This design was run with modified .lib files in place of the original ASAP7 PDK's. Gate delays, capacitances and power were changed (see the excerpt below), so these are not the results of the original ASAP7. The PDK's .lef, .gds and wire RC files are unchanged.

===== src/rtl/packet_sender.sv =====
// packet_sender: serialises one 40-bit packet {dest[7:0], payload[31:0]}
// into a FLAG-delimited, byte-stuffed stream for one 8-bit mesh edge input.
//
// state   | meaning
// --------+-------------------------------------------------------------
// S_IDLE  | no frame, out_byte = IDLE_BYTE, ready to accept
// S_SOF   | opening FLAG on out_byte
// S_FIELD | field idx_q on out_byte (raw byte, or ESC if it needs stuffing)
// S_ESC2  | stuffed field byte (byte ^ XOR_MASK) on out_byte
// S_EOF   | closing FLAG on out_byte, frame_done asserted
// S_GAP   | IDLE_BYTE gap, gap_q counts down to 0 (last cycle is ready)
module packet_sender #(
    parameter logic [7:0]  FLAG      = 8'h7E,
    parameter logic [7:0]  ESC       = 8'h7D,
    parameter logic [7:0]  XOR_MASK  = 8'h20,
    parameter logic [7:0]  IDLE_BYTE = 8'h00,
    parameter int unsigned GAP_BYTES = 1
) (
    input  logic        clk,
    input  logic        rst,
    input  logic [39:0] in_pkt,
    input  logic        in_valid,
    output logic        in_ready,
    output logic [7:0]  out_byte,
    output logic        busy,
    output logic        frame_done,
    output logic [15:0] frame_count
);

    typedef enum logic [2:0] {
        S_IDLE,
        S_SOF,
        S_FIELD,
        S_ESC2,
        S_EOF,
        S_GAP
    } state_t;

    localparam logic [3:0] GAP_LOAD = 4'(GAP_BYTES - 1);

    state_t      state_q, state_d;
    logic [2:0]  idx_q, idx_d;
    logic [3:0]  gap_q, gap_d;
    logic [39:0] hold_q;
    logic [7:0]  out_q, out_d;
    logic        busy_q;
    logic        done_q;
    logic [15:0] frame_count_q;

    logic        accept;
    logic        advance;
    logic [7:0]  cur_byte;
    logic [7:0]  nxt_byte;
    logic [7:0]  first_byte;

    // Field i of the held packet, MSB-first: dest, then payload bytes.
    function automatic logic [7:0] field_byte(input logic [2:0] idx, input logic [39:0] pkt);
        logic [7:0] b;
        case (idx)
            3'd0:    b = pkt[39:32];
            3'd1:    b = pkt[31:24];
            3'd2:    b = pkt[23:16];
            3'd3:    b = pkt[15:8];
            default: b = pkt[7:0];
        endcase
        return b;
    endfunction

    function automatic logic needs_esc(input logic [7:0] b);
        return (b == FLAG) || (b == ESC);
    endfunction

    assign in_ready    = (state_q == S_IDLE) || ((state_q == S_GAP) && (gap_q == 4'd0));
    assign accept      = in_valid && in_ready;
    assign out_byte    = out_q;
    assign busy        = busy_q;
    assign frame_done  = done_q;
    assign frame_count = frame_count_q;

    assign cur_byte   = field_byte(idx_q, hold_q);
    assign nxt_byte   = field_byte(3'(idx_q + 3'd1), hold_q);
    assign first_byte = field_byte(3'd0, hold_q);

    // Next state and the byte that will be registered onto the link.
    always_comb begin
        state_d = state_q;
        idx_d   = idx_q;
        gap_d   = gap_q;
        out_d   = IDLE_BYTE;
        advance = 1'b0;

        case (state_q)
            S_IDLE: begin
                if (accept) begin
                    state_d = S_SOF;
                    out_d   = FLAG;
                end
            end
            S_SOF: begin
                state_d = S_FIELD;
                idx_d   = 3'd0;
                out_d   = needs_esc(first_byte) ? ESC : first_byte;
            end
            S_FIELD: begin
                if (needs_esc(cur_byte)) begin
                    state_d = S_ESC2;
                    out_d   = cur_byte ^ XOR_MASK;
                end else begin
                    advance = 1'b1;
                end
            end
            S_ESC2: begin
                advance = 1'b1;
            end
            S_EOF: begin
                state_d = S_GAP;
                gap_d   = GAP_LOAD;
                out_d   = IDLE_BYTE;
            end
            S_GAP: begin
                if (gap_q == 4'd0) begin
                    if (accept) begin
                        state_d = S_SOF;
                        out_d   = FLAG;
                    end else begin
                        state_d = S_IDLE;
                    end
                end else begin
                    gap_d = gap_q - 4'd1;
                end
            end
            default: begin
                state_d = S_IDLE;
            end
        endcase

        // Move on to the next field, or close the frame after the last one.
        if (advance) begin
            if (idx_q == 3'd4) begin
                state_d = S_EOF;
                out_d   = FLAG;
            end else begin
                state_d = S_FIELD;
                idx_d   = 3'(idx_q + 3'd1);
                out_d   = needs_esc(nxt_byte) ? ESC : nxt_byte;
            end
        end
    end

    // State, registered link outputs and frame counter.
    always_ff @(posedge clk or negedge rst) begin
        if (!rst) begin
            state_q       <= S_IDLE;
            idx_q         <= 3'd0;
            gap_q         <= 4'd0;
            out_q         <= IDLE_BYTE;
            busy_q        <= 1'b0;
            done_q        <= 1'b0;
            frame_count_q <= 16'd0;
        end else begin
            state_q <= state_d;
            idx_q   <= idx_d;
            gap_q   <= gap_d;
            out_q   <= out_d;
            busy_q  <= (state_d != S_IDLE);
            done_q  <= (state_d == S_EOF);
            if (state_q == S_EOF) begin
                frame_count_q <= frame_count_q + 16'd1;
            end
        end
    end

    // Packet hold register; in_pkt is free to change once accepted.
    always_ff @(posedge clk or negedge rst) begin
        if (!rst) begin
            hold_q <= 40'd0;
        end else if (accept) begin
            hold_q <= in_pkt;
        end
    end

endmodule


===== config.mk =====
export PLATFORM = asap7
export DESIGN_NAME = packet_sender
export DESIGN_NICKNAME = d
export VERILOG_FILES = /design/src/rtl/packet_sender.sv
export SDC_FILE = /design/constraint.sdc
export NUM_CORES = 1
export LEC_CHECK = 0
export ABC_CLOCK_PERIOD_IN_PS = 1310
export BC_NLDM_LIB_FILES = /design/modified/asap7sc7p5t_AO_RVT_FF_nldm_211120.lib /design/modified/asap7sc7p5t_INVBUF_RVT_FF_nldm_220122.lib /design/modified/asap7sc7p5t_OA_RVT_FF_nldm_211120.lib /design/modified/asap7sc7p5t_SIMPLE_RVT_FF_nldm_211120.lib /design/modified/asap7sc7p5t_SEQ_RVT_FF_nldm_220123.lib
export BUFFER_PORTS_ARGS = -buffer_cell BUFx2_ASAP7_75t_R
export CAP_MARGIN = 0
export CELL_PAD_IN_SITES_DETAIL_PLACEMENT = 1
export CELL_PAD_IN_SITES_GLOBAL_PLACEMENT = 2
export CORE_UTILIZATION = 42
export CORNER = BC
export CTS_CLUSTER_SIZE = 12
export DETAILED_ROUTE_END_ITERATION = 8
export MAX_ROUTING_LAYER = M5
export PLACE_DENSITY = 0.91
export SYNTH_ARGS = -nofsm -noshare
export SYNTH_HDL_FRONTEND = slang
export SYNTH_SLANG_ARGS = --single-unit

===== constraint.sdc =====
# times in ps, capacitances in fF
create_clock -name clk -period 1310 [get_ports clk]
set_clock_uncertainty 5 [all_clocks]
set_input_delay 131 -clock clk [delete_from_list [all_inputs] [get_ports clk]]
set_output_delay 131 -clock clk [all_outputs]
set_load 1 [all_outputs]

===== asap7_excerpts/config.mk =====
# Some lines of asap7/config.mk
# The design's config.mk overrides what is set with ?=.
export DONT_USE_CELLS          = *x1p*_ASAP7* *xp*_ASAP7*
export DONT_USE_CELLS          += SDF* ICG*
export IO_PLACER_H             ?= M4
export IO_PLACER_V             ?= M5
export PLACE_DENSITY ?= 0.60
export MIN_ROUTING_LAYER       ?= M2
export MIN_CLK_ROUTING_LAYER   ?= M4
export MAX_ROUTING_LAYER       ?= M7

===== asap7_excerpts/tech.lef =====
# Some lines of asap7/lef/asap7_tech_1x_201209.lef
LAYER M2
  TYPE ROUTING ;
  DIRECTION HORIZONTAL ;
  WIDTH 0.018 ;
  PITCH 0.045 0.036 ;
END M2
LAYER M3
  TYPE ROUTING ;
  DIRECTION VERTICAL ;
  PITCH 0.036 ;
  WIDTH 0.018 ;
END M3
LAYER M4
  TYPE ROUTING ;
  DIRECTION HORIZONTAL ;
  PITCH 0.048 ;
  WIDTH 0.024 ;
END M4
LAYER M5
  TYPE ROUTING ;
  DIRECTION VERTICAL ;
  PITCH 0.048 ;
  WIDTH 0.024 ;
END M5
LAYER M6
  TYPE ROUTING ;
  DIRECTION HORIZONTAL ;
  PITCH 0.064 ;
  WIDTH 0.032 ;
END M6
LAYER M7
  TYPE ROUTING ;
  DIRECTION VERTICAL ;
  PITCH 0.064 ;
  WIDTH 0.032 ;
  TYPE ROUTING ;
  DIRECTION VERTICAL ;
END M7
# Some lines of asap7/lef/asap7sc7p5t_28_R_1x_220121a.lef
SITE asap7sc7p5t
  CLASS CORE ;
  SIZE 0.054 BY 0.270 ;
END asap7sc7p5t

===== asap7_excerpts/setRC.tcl =====
# Some lines of asap7/setRC.tcl
# kohm/um and fF/um, for estimates until the routed wires are extracted.
set_layer_rc -layer M2 -resistance 4.62311E-02 -capacitance 1.84542E-01
set_layer_rc -layer M3 -resistance 3.63251E-02 -capacitance 1.53955E-01
set_layer_rc -layer M4 -resistance 2.03083E-02 -capacitance 1.89434E-01
set_layer_rc -layer M5 -resistance 1.93005E-02 -capacitance 1.71593E-01
set_layer_rc -layer M6 -resistance 1.18619E-02 -capacitance 1.76146E-01
set_layer_rc -layer M7 -resistance 1.25311E-02 -capacitance 1.47030E-01
set_wire_rc -signal -resistance 3.23151E-02 -capacitance 1.73323E-01
set_wire_rc -clock -resistance 5.13971E-02 -capacitance 1.44549E-01

===== asap7_excerpts/modified/cells.lib =====
/* modified .lib: these are not the original PDK's values */
/* An excerpt, not the whole library; the values are the modified ones that the flow read. It holds,
   for a selection of cell families, the type with the most instances after synthesis of the first
   run. It also covers part of the worst setup path after synthesis of the first run. Delay tables
   are given for some arcs of that path, cut to the rows and columns near its slews and loads.
   Further tables are examples, with their first few index points only. All files have the units and
   conditions of the first. Other cells, attributes and tables are omitted. */
/* /design/modified/asap7sc7p5t_AO_RVT_FF_nldm_211120.lib (modified) */
library (asap7sc7p5t_AO_RVT_FF_nldm_211120) {
  delay_model : table_lookup;
  capacitive_load_unit (1,ff);
  leakage_power_unit : "1pW";
  time_unit : "1ps";
  voltage_unit : "1V";
  nom_voltage : 0.77;
  lu_table_template (delay_template_7x7_x1) {
    variable_1 : input_net_transition;
    variable_2 : total_output_net_capacitance;
  }
  power_lut_template (power_template_7x7_x1) {
    variable_1 : input_transition_time;
    variable_2 : total_output_net_capacitance;
  }
  cell (AO21x1_ASAP7_75t_R) {
    area : 0.08748;
    leakage_power () {
      value : 59.0509;
    }
    pin (Y) {
      direction : output;
      function : "(A1 * A2) + (B)";
      max_capacitance : 46.08;
      timing () {
        related_pin : "A1";
        timing_sense : positive_unate;
        timing_type : combinational;
        cell_rise (delay_template_7x7_x1) {
          index_1 ("5, 10");
          index_2 ("0.72, 1.44, 2.88");
          values ( \
            "14.2744, 16.9077, 21.6244", \
            "15.2908, 17.9284, 22.6388" \
          );
        }
      }
      internal_power () {
        related_pin : "B";
        when : "(!A1 * !A2)";
        rise_power (power_template_7x7_x1) {
          index_1 ("5, 10");
          index_2 ("0.72, 1.44, 2.88");
          values ( \
            "0.139511, 0.146074, 0.151766", \
            "0.132812, 0.138212, 0.144104" \
          );
        }
      }
    }
    pin (A1) {
      direction : input;
      capacitance : 0.458806;
      rise_capacitance : 0.458806;
      fall_capacitance : 0.452582;
    }
    pin (A2) {
      direction : input;
      capacitance : 0.469288;
      rise_capacitance : 0.469288;
      fall_capacitance : 0.469161;
    }
    pin (B) {
      direction : input;
      capacitance : 0.469503;
      rise_capacitance : 0.463845;
      fall_capacitance : 0.469503;
    }
  }
}
/* /design/modified/asap7sc7p5t_INVBUF_RVT_FF_nldm_220122.lib (modified) */
library (asap7sc7p5t_INVBUF_RVT_FF_nldm_211120) {
  lu_table_template (delay_template_7x7_x1) {
    variable_1 : input_net_transition;
    variable_2 : total_output_net_capacitance;
  }
  cell (BUFx2_ASAP7_75t_R) {
    area : 0.0729;
    leakage_power () {
      value : 42.6195;
    }
    pin (Y) {
      direction : output;
      function : "A";
      max_capacitance : 92.16;
      timing () {
        related_pin : "A";
        timing_sense : positive_unate;
        timing_type : combinational;
        cell_fall (delay_template_7x7_x1) {
          index_1 ("10, 20");
          index_2 ("1.44, 2.88, 5.76, 11.52");
          values ( \
            "14.8827, 17.0726, 20.821, 27.6915", \
            "17.977, 20.1756, 23.9266, 30.7553" \
          );
        }
      }
    }
    pin (A) {
      direction : input;
      capacitance : 0.455863;
      rise_capacitance : 0.455863;
      fall_capacitance : 0.455598;
    }
  }
  cell (INVx1_ASAP7_75t_R) {
    area : 0.04374;
    leakage_power () {
      value : 23.4837;
    }
    pin (Y) {
      direction : output;
      function : "!A";
      max_capacitance : 46.08;
      timing () {
        related_pin : "A";
        timing_sense : negative_unate;
        timing_type : combinational;
        cell_fall (delay_template_7x7_x1) {
          index_1 ("20, 40, 80, 160");
          index_2 ("1.44, 2.88, 5.76");
          values ( \
            "10.8714, 15.364, 22.7366", \
            "13.9279, 20.0029, 29.1574", \
            "17.6818, 25.7025, 38.1208", \
            "22.0472, 32.8093, 49.0528" \
          );
        }
      }
    }
    pin (A) {
      direction : input;
      capacitance : 0.594833;
      rise_capacitance : 0.5948;
      fall_capacitance : 0.594833;
    }
  }
}
/* /design/modified/asap7sc7p5t_OA_RVT_FF_nldm_211120.lib (modified) */
library (asap7sc7p5t_OA_RVT_FF_nldm_211120) {
  lu_table_template (delay_template_7x7_x1) {
    variable_1 : input_net_transition;
    variable_2 : total_output_net_capacitance;
  }
  cell (OA211x2_ASAP7_75t_R) {
    area : 0.11664;
    leakage_power () {
      value : 54.935;
    }
    pin (Y) {
      direction : output;
      function : "(A1 * B * C) + (A2 * B * C)";
      max_capacitance : 92.16;
      timing () {
        related_pin : "A1";
        timing_sense : positive_unate;
        timing_type : combinational;
        cell_rise (delay_template_7x7_x1) {
          index_1 ("5, 10");
          index_2 ("1.44, 2.88");
          values ( \
            "24.0052, 27.5819", \
            "25.7656, 29.2237" \
          );
        }
      }
    }
    pin (A1) {
      direction : input;
      capacitance : 0.530343;
      rise_capacitance : 0.525906;
      fall_capacitance : 0.530343;
    }
    pin (A2) {
      direction : input;
      capacitance : 0.559011;
      rise_capacitance : 0.558666;
      fall_capacitance : 0.559011;
    }
    pin (B) {
      direction : input;
      capacitance : 0.428277;
      rise_capacitance : 0.428277;
      fall_capacitance : 0.421685;
    }
    pin (C) {
      direction : input;
      capacitance : 0.438316;
      rise_capacitance : 0.438316;
      fall_capacitance : 0.430359;
    }
  }
}
/* /design/modified/asap7sc7p5t_SIMPLE_RVT_FF_nldm_211120.lib (modified) */
library (asap7sc7p5t_SIMPLE_RVT_FF_nldm_250407) {
  lu_table_template (delay_template_7x7) {
    variable_1 : input_net_transition;
    variable_2 : total_output_net_capacitance;
  }
  power_lut_template (power_template_7x7) {
    variable_1 : input_transition_time;
    variable_2 : total_output_net_capacitance;
  }
  cell (AND3x1_ASAP7_75t_R) {
    area : 0.08748;
    cell_leakage_power : 49.0065;
    leakage_power () {
      value : 49.0065;
    }
    pin (Y) {
      direction : output;
      function : "(A * B * C)";
      max_capacitance : 46.08;
      timing () {
        related_pin : "A";
        timing_sense : positive_unate;
        timing_type : combinational;
        cell_rise (delay_template_7x7) {
          index_1 ("5, 10");
          index_2 ("0.72, 1.44, 2.88");
          values ( \
            "18.1189, 21.0637, 26.092", \
            "19.5634, 22.4917, 27.5123" \
          );
        }
      }
      internal_power () {
        related_pin : "C";
        rise_power (power_template_7x7) {
          index_1 ("5, 10, 20");
          index_2 ("0.72, 1.44, 2.88");
          values ( \
            "0.441792, 0.45379, 0.468268", \
            "0.428765, 0.440634, 0.455156", \
            "0.416679, 0.424443, 0.43738" \
          );
        }
      }
    }
    pin (A) {
      direction : input;
      capacitance : 0.489991;
      rise_capacitance : 0.489316;
      fall_capacitance : 0.489991;
    }
    pin (B) {
      direction : input;
      capacitance : 0.459335;
      rise_capacitance : 0.459335;
      fall_capacitance : 0.450957;
    }
    pin (C) {
      direction : input;
      capacitance : 0.484063;
      rise_capacitance : 0.484063;
      fall_capacitance : 0.475108;
    }
  }
  cell (NAND2x1_ASAP7_75t_R) {
    area : 0.08748;
    cell_leakage_power : 37.2416;
    leakage_power () {
      value : 37.2416;
    }
    pin (Y) {
      direction : output;
      function : "(!A) + (!B)";
      max_capacitance : 46.08;
      timing () {
        related_pin : "A";
        timing_sense : negative_unate;
        timing_type : combinational;
        cell_rise (delay_template_7x7) {
          index_1 ("5, 10");
          index_2 ("0.72, 1.44");
          values ( \
            "7.21209, 9.0742", \
            "8.7364, 10.6096" \
          );
        }
      }
    }
    pin (A) {
      direction : input;
      capacitance : 1.04661;
      rise_capacitance : 1.04661;
      fall_capacitance : 1.01395;
    }
    pin (B) {
      direction : input;
      capacitance : 1.04813;
      rise_capacitance : 1.04657;
      fall_capacitance : 1.04813;
    }
  }
  cell (NOR2x1_ASAP7_75t_R) {
    area : 0.08748;
    cell_leakage_power : 28.4412;
    leakage_power () {
      value : 28.4412;
    }
    pin (Y) {
      direction : output;
      function : "(!A * !B)";
      max_capacitance : 46.08;
      timing () {
        related_pin : "A";
        timing_sense : negative_unate;
        timing_type : combinational;
        cell_rise (delay_template_7x7) {
          index_1 ("5, 10");
          index_2 ("0.72, 1.44");
          values ( \
            "7.34494, 9.38989", \
            "8.66425, 10.7745" \
          );
        }
      }
    }
    pin (A) {
      direction : input;
      capacitance : 0.762608;
      rise_capacitance : 0.736925;
      fall_capacitance : 0.762608;
    }
    pin (B) {
      direction : input;
      capacitance : 0.772933;
      rise_capacitance : 0.772933;
      fall_capacitance : 0.771561;
    }
  }
  cell (OR3x1_ASAP7_75t_R) {
    area : 0.08748;
    cell_leakage_power : 62.6138;
    leakage_power () {
      value : 62.6138;
    }
    pin (Y) {
      direction : output;
      function : "(A) + (B) + (C)";
      max_capacitance : 46.08;
      timing () {
        related_pin : "B";
        timing_sense : positive_unate;
        timing_type : combinational;
        cell_fall (delay_template_7x7) {
          index_1 ("20, 40");
          index_2 ("1.44, 2.88, 5.76, 11.52");
          values ( \
            "44.304, 51.8481, 64.9399, 89.1595", \
            "50.6703, 58.4615, 71.7901, 96.1459" \
          );
        }
      }
    }
    pin (A) {
      direction : input;
      capacitance : 0.581789;
      rise_capacitance : 0.581789;
      fall_capacitance : 0.580696;
    }
    pin (B) {
      direction : input;
      capacitance : 0.545736;
      rise_capacitance : 0.535299;
      fall_capacitance : 0.545736;
    }
    pin (C) {
      direction : input;
      capacitance : 0.575179;
      rise_capacitance : 0.563515;
      fall_capacitance : 0.575179;
    }
  }
  cell (OR4x1_ASAP7_75t_R) {
    area : 0.10206;
    pin (Y) {
      direction : output;
      function : "(A) + (B) + (C) + (D)";
      max_capacitance : 46.08;
      timing () {
        related_pin : "D";
        timing_sense : positive_unate;
        timing_type : combinational;
        cell_fall (delay_template_7x7) {
          index_1 ("10, 20");
          index_2 ("0.72, 1.44");
          values ( \
            "46.5021, 51.592", \
            "49.1681, 54.2719" \
          );
        }
      }
    }
    pin (A) {
      direction : input;
      capacitance : 0.584668;
      rise_capacitance : 0.584668;
      fall_capacitance : 0.583288;
    }
    pin (B) {
      direction : input;
      capacitance : 0.546144;
      rise_capacitance : 0.535908;
      fall_capacitance : 0.546144;
    }
    pin (C) {
      direction : input;
      capacitance : 0.544977;
      rise_capacitance : 0.533703;
      fall_capacitance : 0.544977;
    }
    pin (D) {
      direction : input;
      capacitance : 0.561094;
      rise_capacitance : 0.548836;
      fall_capacitance : 0.561094;
    }
  }
  cell (OR5x1_ASAP7_75t_R) {
    area : 0.11664;
    pin (Y) {
      direction : output;
      function : "(A) + (B) + (C) + (D) + (E)";
      max_capacitance : 46.08;
      timing () {
        related_pin : "E";
        timing_sense : positive_unate;
        timing_type : combinational;
        cell_fall (delay_template_7x7) {
          index_1 ("20, 40, 80");
          index_2 ("0.72, 1.44, 2.88");
          values ( \
            "59.823, 65.4334, 74.5582", \
            "64.0315, 69.6681, 78.8023", \
            "69.3598, 75.1723, 84.5807" \
          );
        }
      }
    }
    pin (A) {
      direction : input;
      capacitance : 0.504933;
      rise_capacitance : 0.504933;
      fall_capacitance : 0.503238;
    }
    pin (B) {
      direction : input;
      capacitance : 0.465005;
      rise_capacitance : 0.454865;
      fall_capacitance : 0.465005;
    }
    pin (C) {
      direction : input;
      capacitance : 0.463222;
      rise_capacitance : 0.452589;
      fall_capacitance : 0.463222;
    }
    pin (D) {
      direction : input;
      capacitance : 0.463583;
      rise_capacitance : 0.452124;
      fall_capacitance : 0.463583;
    }
    pin (E) {
      direction : input;
      capacitance : 0.499868;
      rise_capacitance : 0.487679;
      fall_capacitance : 0.499868;
    }
  }
  cell (TIEHIx1_ASAP7_75t_R) {
    area : 0.04374;
    cell_leakage_power : 0.492962;
    leakage_power () {
      value : 0.492962;
    }
    pin (H) {
      direction : output;
      function : "1";
    }
  }
  cell (XNOR2x2_ASAP7_75t_R) {
    area : 0.16038;
    cell_leakage_power : 126.579;
    leakage_power () {
      value : 126.579;
    }
    pin (Y) {
      direction : output;
      function : "(A * B) + (!A * !B)";
      max_capacitance : 92.16;
      timing () {
        related_pin : "B";
        timing_sense : non_unate;
        timing_type : combinational;
        cell_rise (delay_template_7x7) {
          index_1 ("5, 10, 20");
          index_2 ("1.44, 2.88");
          values ( \
            "20.686, 23.0046", \
            "22.183, 24.4944", \
            "24.8699, 27.1799" \
          );
        }
      }
    }
    pin (A) {
      direction : input;
      capacitance : 0.876614;
      rise_capacitance : 0.871422;
      fall_capacitance : 0.876614;
    }
    pin (B) {
      direction : input;
      capacitance : 0.821615;
      rise_capacitance : 0.821615;
      fall_capacitance : 0.743756;
    }
  }
}
/* /design/modified/asap7sc7p5t_SEQ_RVT_FF_nldm_220123.lib (modified) */
library (asap7sc7p5t_SEQ_RVT_FF_nldm_220123) {
  lu_table_template (delay_template_7x7) {
    variable_1 : input_net_transition;
    variable_2 : total_output_net_capacitance;
  }
  power_lut_template (passive_power_template_7x1) {
    variable_1 : input_transition_time;
  }
  cell (DFFASRHQNx1_ASAP7_75t_R) {
    area : 0.37908;
    leakage_power () {
      value : 183.044;
    }
    pin (QN) {
      direction : output;
      function : "IQN";
      max_capacitance : 46.08;
      timing () {
        related_pin : "CLK";
        timing_sense : non_unate;
        timing_type : rising_edge;
        cell_rise (delay_template_7x7) {
          index_1 ("5, 10");
          index_2 ("1.44, 2.88, 5.76");
          values ( \
            "69.2136, 79.1822, 95.7316", \
            "71.8217, 81.7951, 98.3411" \
          );
        }
      }
    }
    pin (CLK) {
      direction : input;
      capacitance : 0.442774;
      rise_capacitance : 0.442774;
      fall_capacitance : 0.442603;
      internal_power () {
        when : "(!D * !RESETN * !SETN * !QN)";
        rise_power (passive_power_template_7x1) {
          index_1 ("5, 10, 20");
          values ( \
            "0.324465, 0.31977, 0.315223" \
          );
        }
      }
    }
    pin (D) {
      direction : input;
      capacitance : 0.548618;
      rise_capacitance : 0.548618;
      fall_capacitance : 0.54605;
    }
    pin (RESETN) {
      direction : input;
      capacitance : 0.70656;
      rise_capacitance : 0.70656;
      fall_capacitance : 0.704267;
    }
    pin (SETN) {
      direction : input;
      capacitance : 1.02472;
      rise_capacitance : 1.02266;
      fall_capacitance : 1.02472;
    }
    ff (IQN,IQNN) {
      clear : "!SETN";
      clocked_on : "CLK";
      next_state : "!D";
      preset : "!RESETN";
    }
  }
}

(results with the modified .lib)
; ---- Word level (Yosys, flattened, before mapping)
; Index checks and enable logic that the tools add are counted.
[totals]
ff_bits = 76
output_inout_bits = 27
elab_cells = 69
[classes]
addsub = 3
n_eq_ne = 20
n_mux = 24
bitwise = 1
reduce_logical = 13
[ops]
columns = op, count
row1 = one-hot mux 8 bit (4 select lines), 3
row2 = "== test 8 x 7 -> 1 bit, second input constant", 6
row3 = two-way mux 8 bit, 6
row4 = two-way mux 3 bit, 8
row5 = "== test 3 x 2 -> 1 bit, second input constant", 6
row6 = one-hot mux 3 bit (6 select lines), 1
row7 = "adder 16 x 1 -> 16 bit, second input constant", 1
row8 = "== test 3 bit, second input constant", 4
row9 = "== test 3 x 1 -> 1 bit, second input constant", 3
row10 = logical NOT 3 bit, 3
row11 = one-hot mux 4 bit (2 select lines), 1
row12 = two-way mux 7 bit, 1
row13 = logical NOT 4 bit, 1
row14 = logical OR 1 bit, 4
row15 = two-way mux 4 bit, 1
row16 = "subtractor 4 x 1 -> 4 bit, second input constant", 1
row17 = "adder 3 x 1 -> 3 bit, second input constant", 1
row18 = nonzero test 3 bit, 1
row19 = logical AND 1 bit, 2
row20 = two-way mux 1 bit, 2
row21 = "inequality test 2 bit, second input constant", 1
row22 = one-hot mux 1 bit (2 select lines), 1
row23 = AND reduction 2 bit, 1
row24 = nonzero test 2 bit, 1
row25 = NOT 1 bit, 1

; ---- Logic depth before layout (Yosys ltp)
; Gate-level depths: netlist of the first run.
[logic_depth]
depth_word = 9
ltp_mapped = 11
ltp_nobuf = 7

; ---- Worst setup path before layout of the first run
; OpenSTA, ideal clock, no wires.
[synth_timing]
kind = register -> register
start = reg state_q[1]
end = reg frame_count_q[13], in the netlist frame_count[13]
t_arrival_ps = 436.9
setup_slack_ps = 843.0
path_stages_with_launch = 9
n_path_buf = 1
path_cell_list = DFFASRHQNx1 > INVx1 > OR3x1 > OR5x1 > OR3x1 > OR5x1 > BUFx2 > OR4x1 > XNOR2x2
[synth_via]
elab_chain_len = 1
[synth_lines]
columns = element, line_no
row1 = "start, declared", 41  ; state_t state_q, state_d;
row2 = "start signal, assigned", 161  ; state_q <= state_d;
row3 = == test 3 bit, 167  ; if (state_q == S_EOF) begin
row4 = "end signal, assigned", 168  ; frame_count_q <= frame_count_q + 16'd1;
row5 = "end, declared", 48  ; logic [15:0] frame_count_q;
; Every way passes these cells.
; A chain may end at the register's enable or synchronous reset.

; ---- Worst setup path after layout of the first run
[layout_timing]
start = reg state_q[0]
end = reg frame_count_q[13], in the netlist frame_count[13]
; Same word-level chain as after synthesis.

; ---- Cells and area after synthesis of the first run, for the excerpt's cell types
[synth_cell_usage]
columns = lib_cell, count, total_area_um2
row1 = DFFASRHQNx1, 76, 28.810
row2 = INVx1, 65, 2.843
row3 = AO21x1, 56, 4.899
row4 = AND3x1, 39, 3.412
row5 = BUFx2, 32, 2.333
row6 = NAND2x1, 29, 2.537
row7 = OA211x2, 15, 1.750
row8 = NOR2x1, 14, 1.225
row9 = XNOR2x2, 11, 1.764
row10 = OR3x1, 9, 0.787
row11 = OR4x1, 6, 0.612
row12 = OR5x1, 2, 0.233
row13 = TIEHIx1, 1, 0.044
row14 = other types (21), 85, 10.614
row15 = total, 440, 61.863

; ---- Cell delays on the worst setup path before layout of the first run
; OpenSTA, ideal clock, no wires.
[synth_launch]
kind = register -> register
launch_clock_arrival_ps = 0.0
[synth_arcs]
columns = lib_cell, arc, edges, in_slew_ps, load_fF, arc_delay_ps
row1 = DFFASRHQNx1, CLK to QN, rise to rise, 0.0, 3.62, 80.8
row2 = INVx1, A to Y, rise to fall, 54.1, 2.03, 18.0
row3 = OR3x1, B to Y, fall to fall, 22.8, 3.33, 54.8
row4 = OR5x1, E to Y, fall to fall, 37.5, 2.79, 77.7
row5 = OR3x1, C to Y, fall to fall, 40.2, 2.17, 52.7
row6 = OR5x1, E to Y, fall to fall, 28.9, 0.46, 59.6
row7 = BUFx2, A to Y, fall to fall, 18.5, 4.68, 22.1
row8 = OR4x1, D to Y, fall to fall, 14.7, 0.74, 47.9
row9 = XNOR2x2, B to Y, fall to rise, 19.3, 0.55, 23.3
[synth_path_end]
t_arrival_ps = 436.9
required_time_ps = 1279.9
setup_slack_ps = 843.0

(results with the modified .lib)
==> results.toml, run 1 <==
[global_routing]
grt_first_pass_wirelength_mm = 2.08
first_global_vias = 4181
grt_max_degree = 77
overflow = 0
grt_usage_pct = 10.9

[clock_tree]
cts.clk_slew.worst_paths_ps = 17
clk_latency_ps = 45
cts_root_buf = "BUFx4"
post_cts.repair.setup_buffers = 0
cts_tree = "done"
htree_levels = 3
post_cts_resized = 0
cts-hold-fix-buffers = 0
numCtsBuffers = 9
clockBufferDepth = 2
clock_sinks = 76

[detailed_routing]
drt-initial-drc-count = 148
drc = 0
firstDrtPassIters = 4
totalWireLength_mm = 1.32
wl_per_cell_um = 2.01
ant_nets = 0
num_vias = 4353
routed_via_density = 6.64

[floorplanning]
io_pins = 70
dieArea_um2 = 200
fp.dieW_um = 14.1
die_h_um = 14.1
core_area_um2 = 144
rows = 44
start_util_pct = 43.1

[placement]
placed_area_um2 = 70.4
io_buffers = 69
routabilityCongestion = 0.661
pre_cts_ws_ps = 789
hpwl_um = 996

[sta]
hold_viol_final = 0
setup_slack_ps = 786
period_share_pct = 40.0
drv_slew = 0
min_period_ps = 524
rsz0062_at_grt = "false"
fmax_mhz = 1910
maxSlewHeadroom_pct = 11.3
fin_setup_tns_ps = 0
worst_slew_pin_slew_ps = 284
setup_violations = 0

[setup_path]
critPathRequiredTime_ps = 1329
start_kind = "flop"
cp.depth = 7
reg2regPathDepth = 7
slowest_delay_ps = 111
cp.arrival_ps = 543
path_cells = "INVx3 -> OR3x1 -> OR5x1 -> OR3x1 -> OR5x1 -> OR4x1 -> XNOR2x2"
worst_setup_path_end_kind = "flop"
crit_type = "reg -> reg"
crit_slowest_cell = "DFFASRHQNx1"
timing.critical_path.buf_inv = 1
cp_top_family = "simple AND/OR/NAND/NOR gates"
critPathMaxFanout = 7

[finish]
fin_area_um2 = 71.9
area.sequential_um2 = 28.8
finalNetCount = 607
n_antenna_cell = 0
syn_to_final_growth_pct = 16.1
fill_cells = 984
multi_input_area_um2 = 27.6
final_cell_mix = "DFFASRHQNx1, TIEHIx1, BUFx2"
drive_gt1_share_pct = 29.8

[synthesis]
syn_inst = 440
synthSimpleGateAreaFrac_pct = 18.6
synth_compound_area_share_pct = 22.9
synth_largest_area_cell = "DFFASRHQNx1"
syn_avg_cell_area_um2 = 0.141
ys_types = 34
synth_warnings = 1
synth_area_leaders = "DFFASRHQNx1, AO21x1, AND3x1, INVx1, NAND2x1"
synth_fa_ha_area_share_pct = 0
ys_seq_area_share_pct = 46.6
syn_area_um2 = 61.9
synth_xor_area_share_pct = 3.11
synth_seq_cells = 76
synth.top_cell.area_share_pct = 46.6
synth_comb_area_leader = "compound AO/OA/AOI/OAI gates"

[power]
vdd_drop_max_v = 0.00106
p_leak_nw = 23.8
pwr_density_cell_nw_per_um2 = 5890

[hold_path]
holdCritPathClass = "reg -> reg"
hold_depth = 1

[flow_run]
maxCapViolations = 0

[run_status]
status = "finished clean"
## path summary, 6_finish.rpt
kind / end / startpoint / slack (ps)
max: frame_count[13] / state_q[0] / 786
min: gap_q[2] / gap_q[2] / 65
max reg2reg: frame_count[13] / state_q[0] / 786
min reg2reg: gap_q[2] / gap_q[2] / 65
max in group asynchronous: idx_q[2] / rst / 1134
min in group asynchronous: gap_q[2] / rst / 82
## power by group
part / internal (W) / total (W) / leakage [nW] / switching, W
logic: 0.000120 / 0.000225 / 15.2 / 0.000105
registers: 0.000121 / 0.000151 / 8.07 / 0.0000304
clock network: 0.0000192 / 0.0000469 / 0.552 / 0.0000276
## per-layer routing
metal  vias to the layer above  track usage [%]  part of all wire, %  routed length (um)
M3                         230             16.7                   48                 639
M4                          46             2.20                  8.0                 105
M2                        2415             18.7                   40                 522
M1                        1662                -                    -                   -
M7                           -                -                    0                   0
M5                           0             3.19                  3.9                  52
M6                           0                -                    0                   0
## state kept, by name, summed over array words and instances (netlist names)
signal,flops
idx_q,3
state_q,3
frame_count,16
busy,1
gap_q,4
frame_done,1
out_byte,8
hold_q,40
## cells by family (layout without fill, tap and decap cells)
group                  Yosys count  count (layout)
buffers and inverters           99             152
AO/OA/AOI/OAI                  123             123
other                            1              76
AND/OR/NAND/NOR                129             129
flip-flops                      76              76
XOR/XNOR                        12              12
## cell type report
| cell class | instances | share of cell area, % |
|---|---|---|
| repair buffers | 71 | 7.24 |
| flip-flops and latches | 76 | 40.1 |
| multi-input cells | 264 | 38.4 |
| well taps | 88 | 3.57 |
| clock inverters | 4 | 0.426 |
| tie cells | 76 | 4.63 |
| inverters | 66 | 4.06 |
| clock buffers | 11 | 1.54 |
## stage by stage
stage | total power, W | util, % | cells | hold slack [ps]
6_report | 0.000424 | 50.0 | 656 | 65.3
5_1_grt | 0.000441 | 50.0 | 656 | 67.6
4_1_cts | 0.000424 | 50.0 | 656 | 65.9
3_5_place_dp | 0.000378 | 49.0 | 641 | 65.5
3_3_place_gp | 0.000375 | 49.0 | 641 | 62.6
2_1_floorplan | 0.000352 | - | 515 | 56.9
## cell usage after synthesis
cell type and count:
AND2x2 22, AND3x1 39, AND5x1 1, AO211x2 1
AO21x1 56, AO221x1 5, AO22x1 1, AO31x2 1
AO32x1 2, AOI211x1 1, AOI21x1 1, BUFx2 32
BUFx6f 1, DFFASRHQNx1 76, INVx1 65, INVx3 1
NAND2x1 29, NOR2x1 14, NOR3x1 1, OA211x2 15
OA21x2 6, OA222x2 8, OA22x2 8, OA31x2 2
OA33x2 1, OAI21x1 10, OAI22x1 5, OR2x2 6
OR3x1 9, OR4x1 6, OR5x1 2, TIEHIx1 1
XNOR2x2 11, XOR2x2 1
Power figures use the tool's default switching activity.
==> inputs of run 2 (changes only) <==
==> config.mk (replaced) <==
export PLATFORM = asap7
export DESIGN_NAME = packet_sender
export DESIGN_NICKNAME = d
export VERILOG_FILES = /design/src/rtl/packet_sender.sv
export SDC_FILE = /design/constraint.sdc
export NUM_CORES = 1
export LEC_CHECK = 0
export ABC_AREA = 1
export ABC_CLOCK_PERIOD_IN_PS = 470
export BC_NLDM_LIB_FILES = /design/modified/asap7sc7p5t_AO_RVT_FF_nldm_211120.lib /design/modified/asap7sc7p5t_INVBUF_RVT_FF_nldm_220122.lib /design/modified/asap7sc7p5t_OA_RVT_FF_nldm_211120.lib /design/modified/asap7sc7p5t_SIMPLE_RVT_FF_nldm_211120.lib /design/modified/asap7sc7p5t_SEQ_RVT_FF_nldm_220123.lib
export BUFFER_PORTS_ARGS = -buffer_cell BUFx2_ASAP7_75t_R
export CAP_MARGIN = 0
export CELL_PAD_IN_SITES_DETAIL_PLACEMENT = 1
export CELL_PAD_IN_SITES_GLOBAL_PLACEMENT = 2
export CORE_UTILIZATION = 35
export CORNER = BC
export CTS_CLUSTER_SIZE = 12
export DETAILED_ROUTE_END_ITERATION = 8
export MAX_ROUTING_LAYER = M5
export PLACE_DENSITY = 0.81
export SYNTH_ARGS = -nofsm -noshare
export SYNTH_HDL_FRONTEND = slang
export SYNTH_SLANG_ARGS = --single-unit
==> constraint.sdc (replaced) <==
# times in ps, capacitances in fF
create_clock -name clk -period 470 [get_ports clk]
set_clock_uncertainty 5 [all_clocks]
set_input_delay 47 -clock clk [delete_from_list [all_inputs] [get_ports clk]]
set_output_delay 47 -clock clk [all_outputs]
set_load 1 [all_outputs]
(results with the modified .lib)
==> results.toml, run 2 <==
[global_routing]
grt_usage_pct = 9.48
grt_max_degree = 48
first_global_vias = 4821
grt_first_pass_wirelength_mm = 2.43
overflow = 0

[synthesis]
synth_warnings = 1
synthTopCellsByCount = "INVx1, DFFASRHQNx1, NOR2x1, AO21x1, NAND2x1"
ys_seq_area_share_pct = 40.5
postSynth.asyncResetShare_pct = 100
synth.most_common_cell = "INVx1"
synth_seq_cells = 76
synthFlopType = "DFFASRHQNx1"
ys_types = 27
syn_avg_cell_area_um2 = 0.134
synth_largest_area_cell = "DFFASRHQNx1"
synth.top_cell.area_share_pct = 40.5
syn_area_um2 = 71.1
synth_area_leaders = "DFFASRHQNx1, NOR2x1, AO21x1, NAND2x1, NAND3x1"
syn_inst = 530

[clock_tree]
post_cts.repair.setup_buffers = 0
clock_sinks = 76
clockBufferDepth = 2
htree_levels = 3
numCtsBuffers = 9
cts_tree = "done"
cts.clk_slew.worst_paths_ps = 16
cts_root_buf = "BUFx4"
clk_latency_ps = 46

[hold_path]
holdCritPathClass = "in -> reg"
worstHoldStart = "in_pkt[20]"

[placement]
io_buffers = 69
dp_cells = 761
hpwl_mm = 1.24
pre_cts_ws_ps = 96.8
routabilityCongestion = 0.656

[detailed_routing]
routed_via_density = 6.20
firstDrtPassIters = 2
num_vias = 4842
wl_per_cell_um = 1.97
drt-initial-drc-count = 134
ant_nets = 0
totalWireLength_mm = 1.54
drc = 0

[sta]
drv_slew = 0
fmax_mhz = 2650
maxSlewHeadroom_pct = 65.9
setup_violations = 0
hold_viol_final = 0
setup_slack_ps = 92.2
worst_slew_pin_slew_ps = 109
rsz0062_at_grt = "false"
fin_setup_tns_ps = 0
period_share_pct = 80.4
min_period_ps = 378

[power]
vdd_drop_max_v = 0.00321
p_leak_nw = 27.2
pwr_density_cell_nw_per_um2 = 15800

[finish]
n_antenna_cell = 0
syn_to_final_growth_pct = 16.4
regMostFlops = "hold_q"
finalNetCount = 716
fin_cells = 781
final_cell_mix = "INVx1, DFFASRHQNx1, TIEHIx1, BUFx2, NOR2x1"
drive_gt1_share_pct = 19.6
largest_reg_flops = 40
mostFrequentLayoutCell = "INVx1"

[flow_run]
maxCapViolations = 0

[setup_path]
critPathMaxFanout = 13
start_kind = "flop"
worstReg2RegStart = "idx_q[1]"
critPathRequiredTime_ps = 489
worst_setup_path_end_kind = "flop"
cp.arrival_ps = 397
crit_type = "reg -> reg"
crit_path_start = "idx_q[1]"

[floorplanning]
fp.dieW_um = 16.3
dieArea_um2 = 264
io_pins = 70
core_area_um2 = 199
rows = 52
die_h_um = 16.3
start_util_pct = 35.7

[run_status]
status = "finished clean"
-- run 2: metrics by stage --
| step | cell area [um^2] | util [%] | power, W | hold WS [ps] |
|---|---|---|---|---|
| after floorplan | 74.4 | - | 0.00108 | 13.1 |
| after global placement | 81.0 | 40.6 | 0.00117 | 38.7 |
| after detailed placement | 81.0 | 40.6 | 0.00118 | 39.3 |
| after CTS | 82.8 | 41.5 | 0.00131 | 0.284 |
| after global routing | 82.8 | 41.5 | 0.00136 | 0.0149 |
| final | 82.8 | 41.5 | 0.00130 | 1.73 |
-- run 2: worst paths after layout --
path	end	cells after the start	slack, ps
max reg2reg	out_byte[1]	11	92
max in group asynchronous	hold_q[14]	4	374
min reg2reg	gap_q[3]	1	61
min	hold_q[20]	2	2
min in group asynchronous	hold_q[37]	3	7
max	out_byte[1]	11	92
-- run 2: logic make-up after synthesis --
logic type / Yosys count / synth area share [%]
simple gates: 233 / 34.0
buf+inv: 105 / 7.83
compound gates: 104 / 15.1
flops: 76 / 40.5
xor+xnor: 11 / 2.48
other cells: 1 / 0.0615
-- run 2: cell type report --
class | count | area (um^2)
Multi-Input combinational cell | 348 | 36.7
Clock inverter | 2 | 0.117
Inverter | 84 | 3.76
Clock buffer | 13 | 1.30
Timing Repair Buffer | 78 | 5.74
Tie cell | 76 | 3.32
Tap cell | 104 | 3.03
Fill cell | 1287 | 117
Sequential cell | 76 | 28.8
-- run 2: per-layer routing --
| layer | GRT usage [%] | wire (um) | vias up |
|---|---|---|---|
| M2 | 15.6 | 603 | 2720 |
| M7 | - | 0 | - |
| M4 | 1.61 | 78 | 45 |
| M3 | 15.6 | 805 | 174 |
| M6 | - | 0 | 0 |
| M1 | - | - | 1903 |
| M5 | 2.50 | 51 | 0 |
-- run 2: where the power goes --
part,internal [W],leakage [nW],switching (W),total [W]
Combinational,0.000315,18.7,0.000463,0.000778
Clock,0.0000586,0.510,0.0000732,0.000132
Sequential,0.000332,8.03,0.0000613,0.000394
-- run 2: repair_timing --
action	4_1_cts	5_1_grt
hold endpoints to repair	31	0
setup endpoints to repair	0	0
resized for setup	0	0
hold buffers	5	0
-- run 2: critical path, cell delays in order (launching register included) --
cell and delay [ps]:
DFFASRHQNx1 111, NAND2x2 35, INVx1 28, AOI22x1 21
NAND2x1 9, NAND2x1 15, NOR2x1 14, NAND2x1 11
NAND2x1 9, AOI21x1 52, OAI21x1 29, NAND2x2 13
==> inputs of run 3 (changes only) <==
--- a/config.mk
+++ b/config.mk
@@ -5,8 +5,8 @@
 export SDC_FILE = /design/constraint.sdc
 export NUM_CORES = 1
 export LEC_CHECK = 0
-export ABC_AREA = 1
-export ABC_CLOCK_PERIOD_IN_PS = 470
+export ABC_AREA = 0
+export ABC_CLOCK_PERIOD_IN_PS = 300
 export BC_NLDM_LIB_FILES = /design/modified/asap7sc7p5t_AO_RVT_FF_nldm_211120.lib /design/modified/asap7sc7p5t_INVBUF_RVT_FF_nldm_220122.lib /design/modified/asap7sc7p5t_OA_RVT_FF_nldm_211120.lib /design/modified/asap7sc7p5t_SIMPLE_RVT_FF_nldm_211120.lib /design/modified/asap7sc7p5t_SEQ_RVT_FF_nldm_220123.lib
 export BUFFER_PORTS_ARGS = -buffer_cell BUFx2_ASAP7_75t_R
 export CAP_MARGIN = 0
==> constraint.sdc (replaced) <==
# times in ps, capacitances in fF
create_clock -name clk -period 300 [get_ports clk]
set_clock_uncertainty 5 [all_clocks]
set_input_delay 30 -clock clk [delete_from_list [all_inputs] [get_ports clk]]
set_output_delay 30 -clock clk [all_outputs]
set_load 1 [all_outputs]
(results with the modified .lib)
==> results.toml, run 3 (synthesis gave the netlist of run 1 again) <==
[detailed_routing]
totalWireLength_mm = 1.57
num_vias = 5131
wl_m3_um = 804
drt-initial-drc-count = 137
wl_per_cell_um = 1.91
maxUsedRoutingLayer = "M5"
wl_m4_um = 98
routed_via_density = 6.26
drc = 0
ant_nets = 0
wl_m2_um = 626
firstDrtPassIters = 4

[power]
internal_power_w = 0.00144
pwr_density_cell_nw_per_um2 = 26000
comb_power_share_pct = 63.2
power.clock.fraction_pct = 9.6
p_leak_nw = 31.1
switchingPower_w = 0.000816
vdd_drop_max_v = 0.00534
sw_frac_of_total_pct = 36.1
power_frac_seq_pct = 27.2

[global_routing]
grt_max_degree = 41
grt_usage_pct = 11.0
grt_first_pass_wirelength_mm = 2.49
first_global_vias = 5103
overflow = 0

[sta]
holdWs_ps = 4.02
hold_viol_final = 0
setup_slack_ps = -106
fin_setup_tns_ps = -962
maxSlewHeadroom_pct = 59.9
rsz0062_at_grt = "true"
drv_slew = 0
worst_slew_pin_slew_ps = 128
setup_violations = 25
fmax_mhz = 2470
period_share_pct = 135
min_period_ps = 406

[finish]
mostFrequentLayoutCell = "BUFx2"
drive_gt1_share_pct = 45.9
fill_cells = 1218
largest_reg_flops = 40
final_util_pct = 50.6
fin_cells = 819
n_antenna_cell = 0
final_cell_mix = "BUFx2, BUFx3, DFFASRHQNx1, TIEHIx1, INVx1"
regMostFlops = "hold_q"
syn_to_final_growth_pct = 40.3
fin_area_um2 = 86.8
finalNetCount = 761

[run_status]
status = "finished with violations"
violations = "negative setup slack"

[placement]
hpwl_mm = 1.17
io_buffers = 69
routabilityCongestion = 0.644
placed_area_um2 = 77.6
dp_cells = 722

[clock_tree]
clk_latency_ps = 45
clock_sinks = 76
cts_root_buf = "BUFx4"
numCtsBuffers = 9
cts_tree = "done"
clockBufferDepth = 2
htree_levels = 3
cts.clk_slew.worst_paths_ps = 18

[setup_path]
critPathRequiredTime_ps = 320
start_kind = "flop"
critPathCapture = "frame_count[12]"
reg2regPathDepth = 8
worst_setup_path_end_kind = "flop"
r2r_end = "frame_count[12]"
ff2ff_setup_slack_ps = -106
cp.arrival_ps = 426
crit_type = "reg -> reg"
critPathMaxFanout = 5
worstReg2RegStart = "state_q[0]"
crit_path_start = "state_q[0]"

[floorplanning]
dieArea_um2 = 234
die_h_um = 15.3
fp.dieW_um = 15.3
rows = 48
core_area_um2 = 171
start_util_pct = 36.1
io_pins = 70

[flow_run]
maxCapViolations = 0

[hold_path]
holdCritPathClass = "in -> reg"
-- run 3: power groups by stage --
stage / Sequential, W / Clock, W / Combinational [W]
CTS: 0.000613 / 0.000219 / 0.00141
floorplan: 0.000627 / 0 / 0.000953
finish: 0.000614 / 0.000218 / 0.00143
global placement: 0.000619 / 0 / 0.00126
global route: 0.000622 / 0.000229 / 0.00149
detailed placement: 0.000619 / 0 / 0.00128
-- run 3: final cells by class --
| type | count | area (um^2) | share of cell area, % |
|---|---|---|---|
| Clock buffer | 11 | 1.11 | 1.28 |
| Sequential cell | 76 | 28.8 | 33.2 |
| Multi-Input combinational cell | 264 | 28.2 | 32.5 |
| Inverter | 66 | 2.97 | 3.43 |
| Tap cell | 96 | 2.80 | 3.23 |
| Timing Repair Buffer | 225 | 19.2 | 22.1 |
| Tie cell | 76 | 3.32 | 3.83 |
| Clock inverter | 5 | 0.437 | 0.504 |
-- run 3: repair_timing --
action	in CTS	in global routing
endpoints found under the hold margin	76	5
hold buffers	59	1
pin swaps	26	11
resized for setup	26	6
setup buffers	16	2
gates cloned	3	0
setup endpoints to repair	26	27
-- run 3: worst min path at each step --
stage                     from               to  cells past startpoint
floorplan                  rst             busy                      0
global placement           rst         gap_q[2]                      1
detailed placement         rst         gap_q[3]                      1
CTS                        rst  frame_count[13]                      4
global route        in_pkt[16]       hold_q[16]                      4
finish               in_pkt[9]        hold_q[9]                      4
-- run 3: stage by stage --
stage | setup WS [ps] | total power [W]
global placement | -98.5 | 0.00188
detailed placement | -104 | 0.00190
finish | -106 | 0.00226
floorplan | -148 | 0.00158
global route | -118 | 0.00234
CTS | -108 | 0.00224
-- run 3: critical path, stage by stage (launching register included) --
cell	delay, ps
DFFASRHQNx1	82
INVx3	8
OR3x1	40
OR5x1	57
OR3x1	52
OR5x1	57
BUFx3	19
OR3x1	41
XNOR2x2	24
-- run 3: per-layer routing --
| metal | vias up | global-route usage [%] |
|---|---|---|
| M1 | 1971 | - |
| M2 | 2875 | 19.2 |
| M5 | 0 | 2.14 |
| M3 | 247 | 18.0 |
| M7 | - | - |
| M6 | 0 | - |
| M4 | 38 | 1.61 |
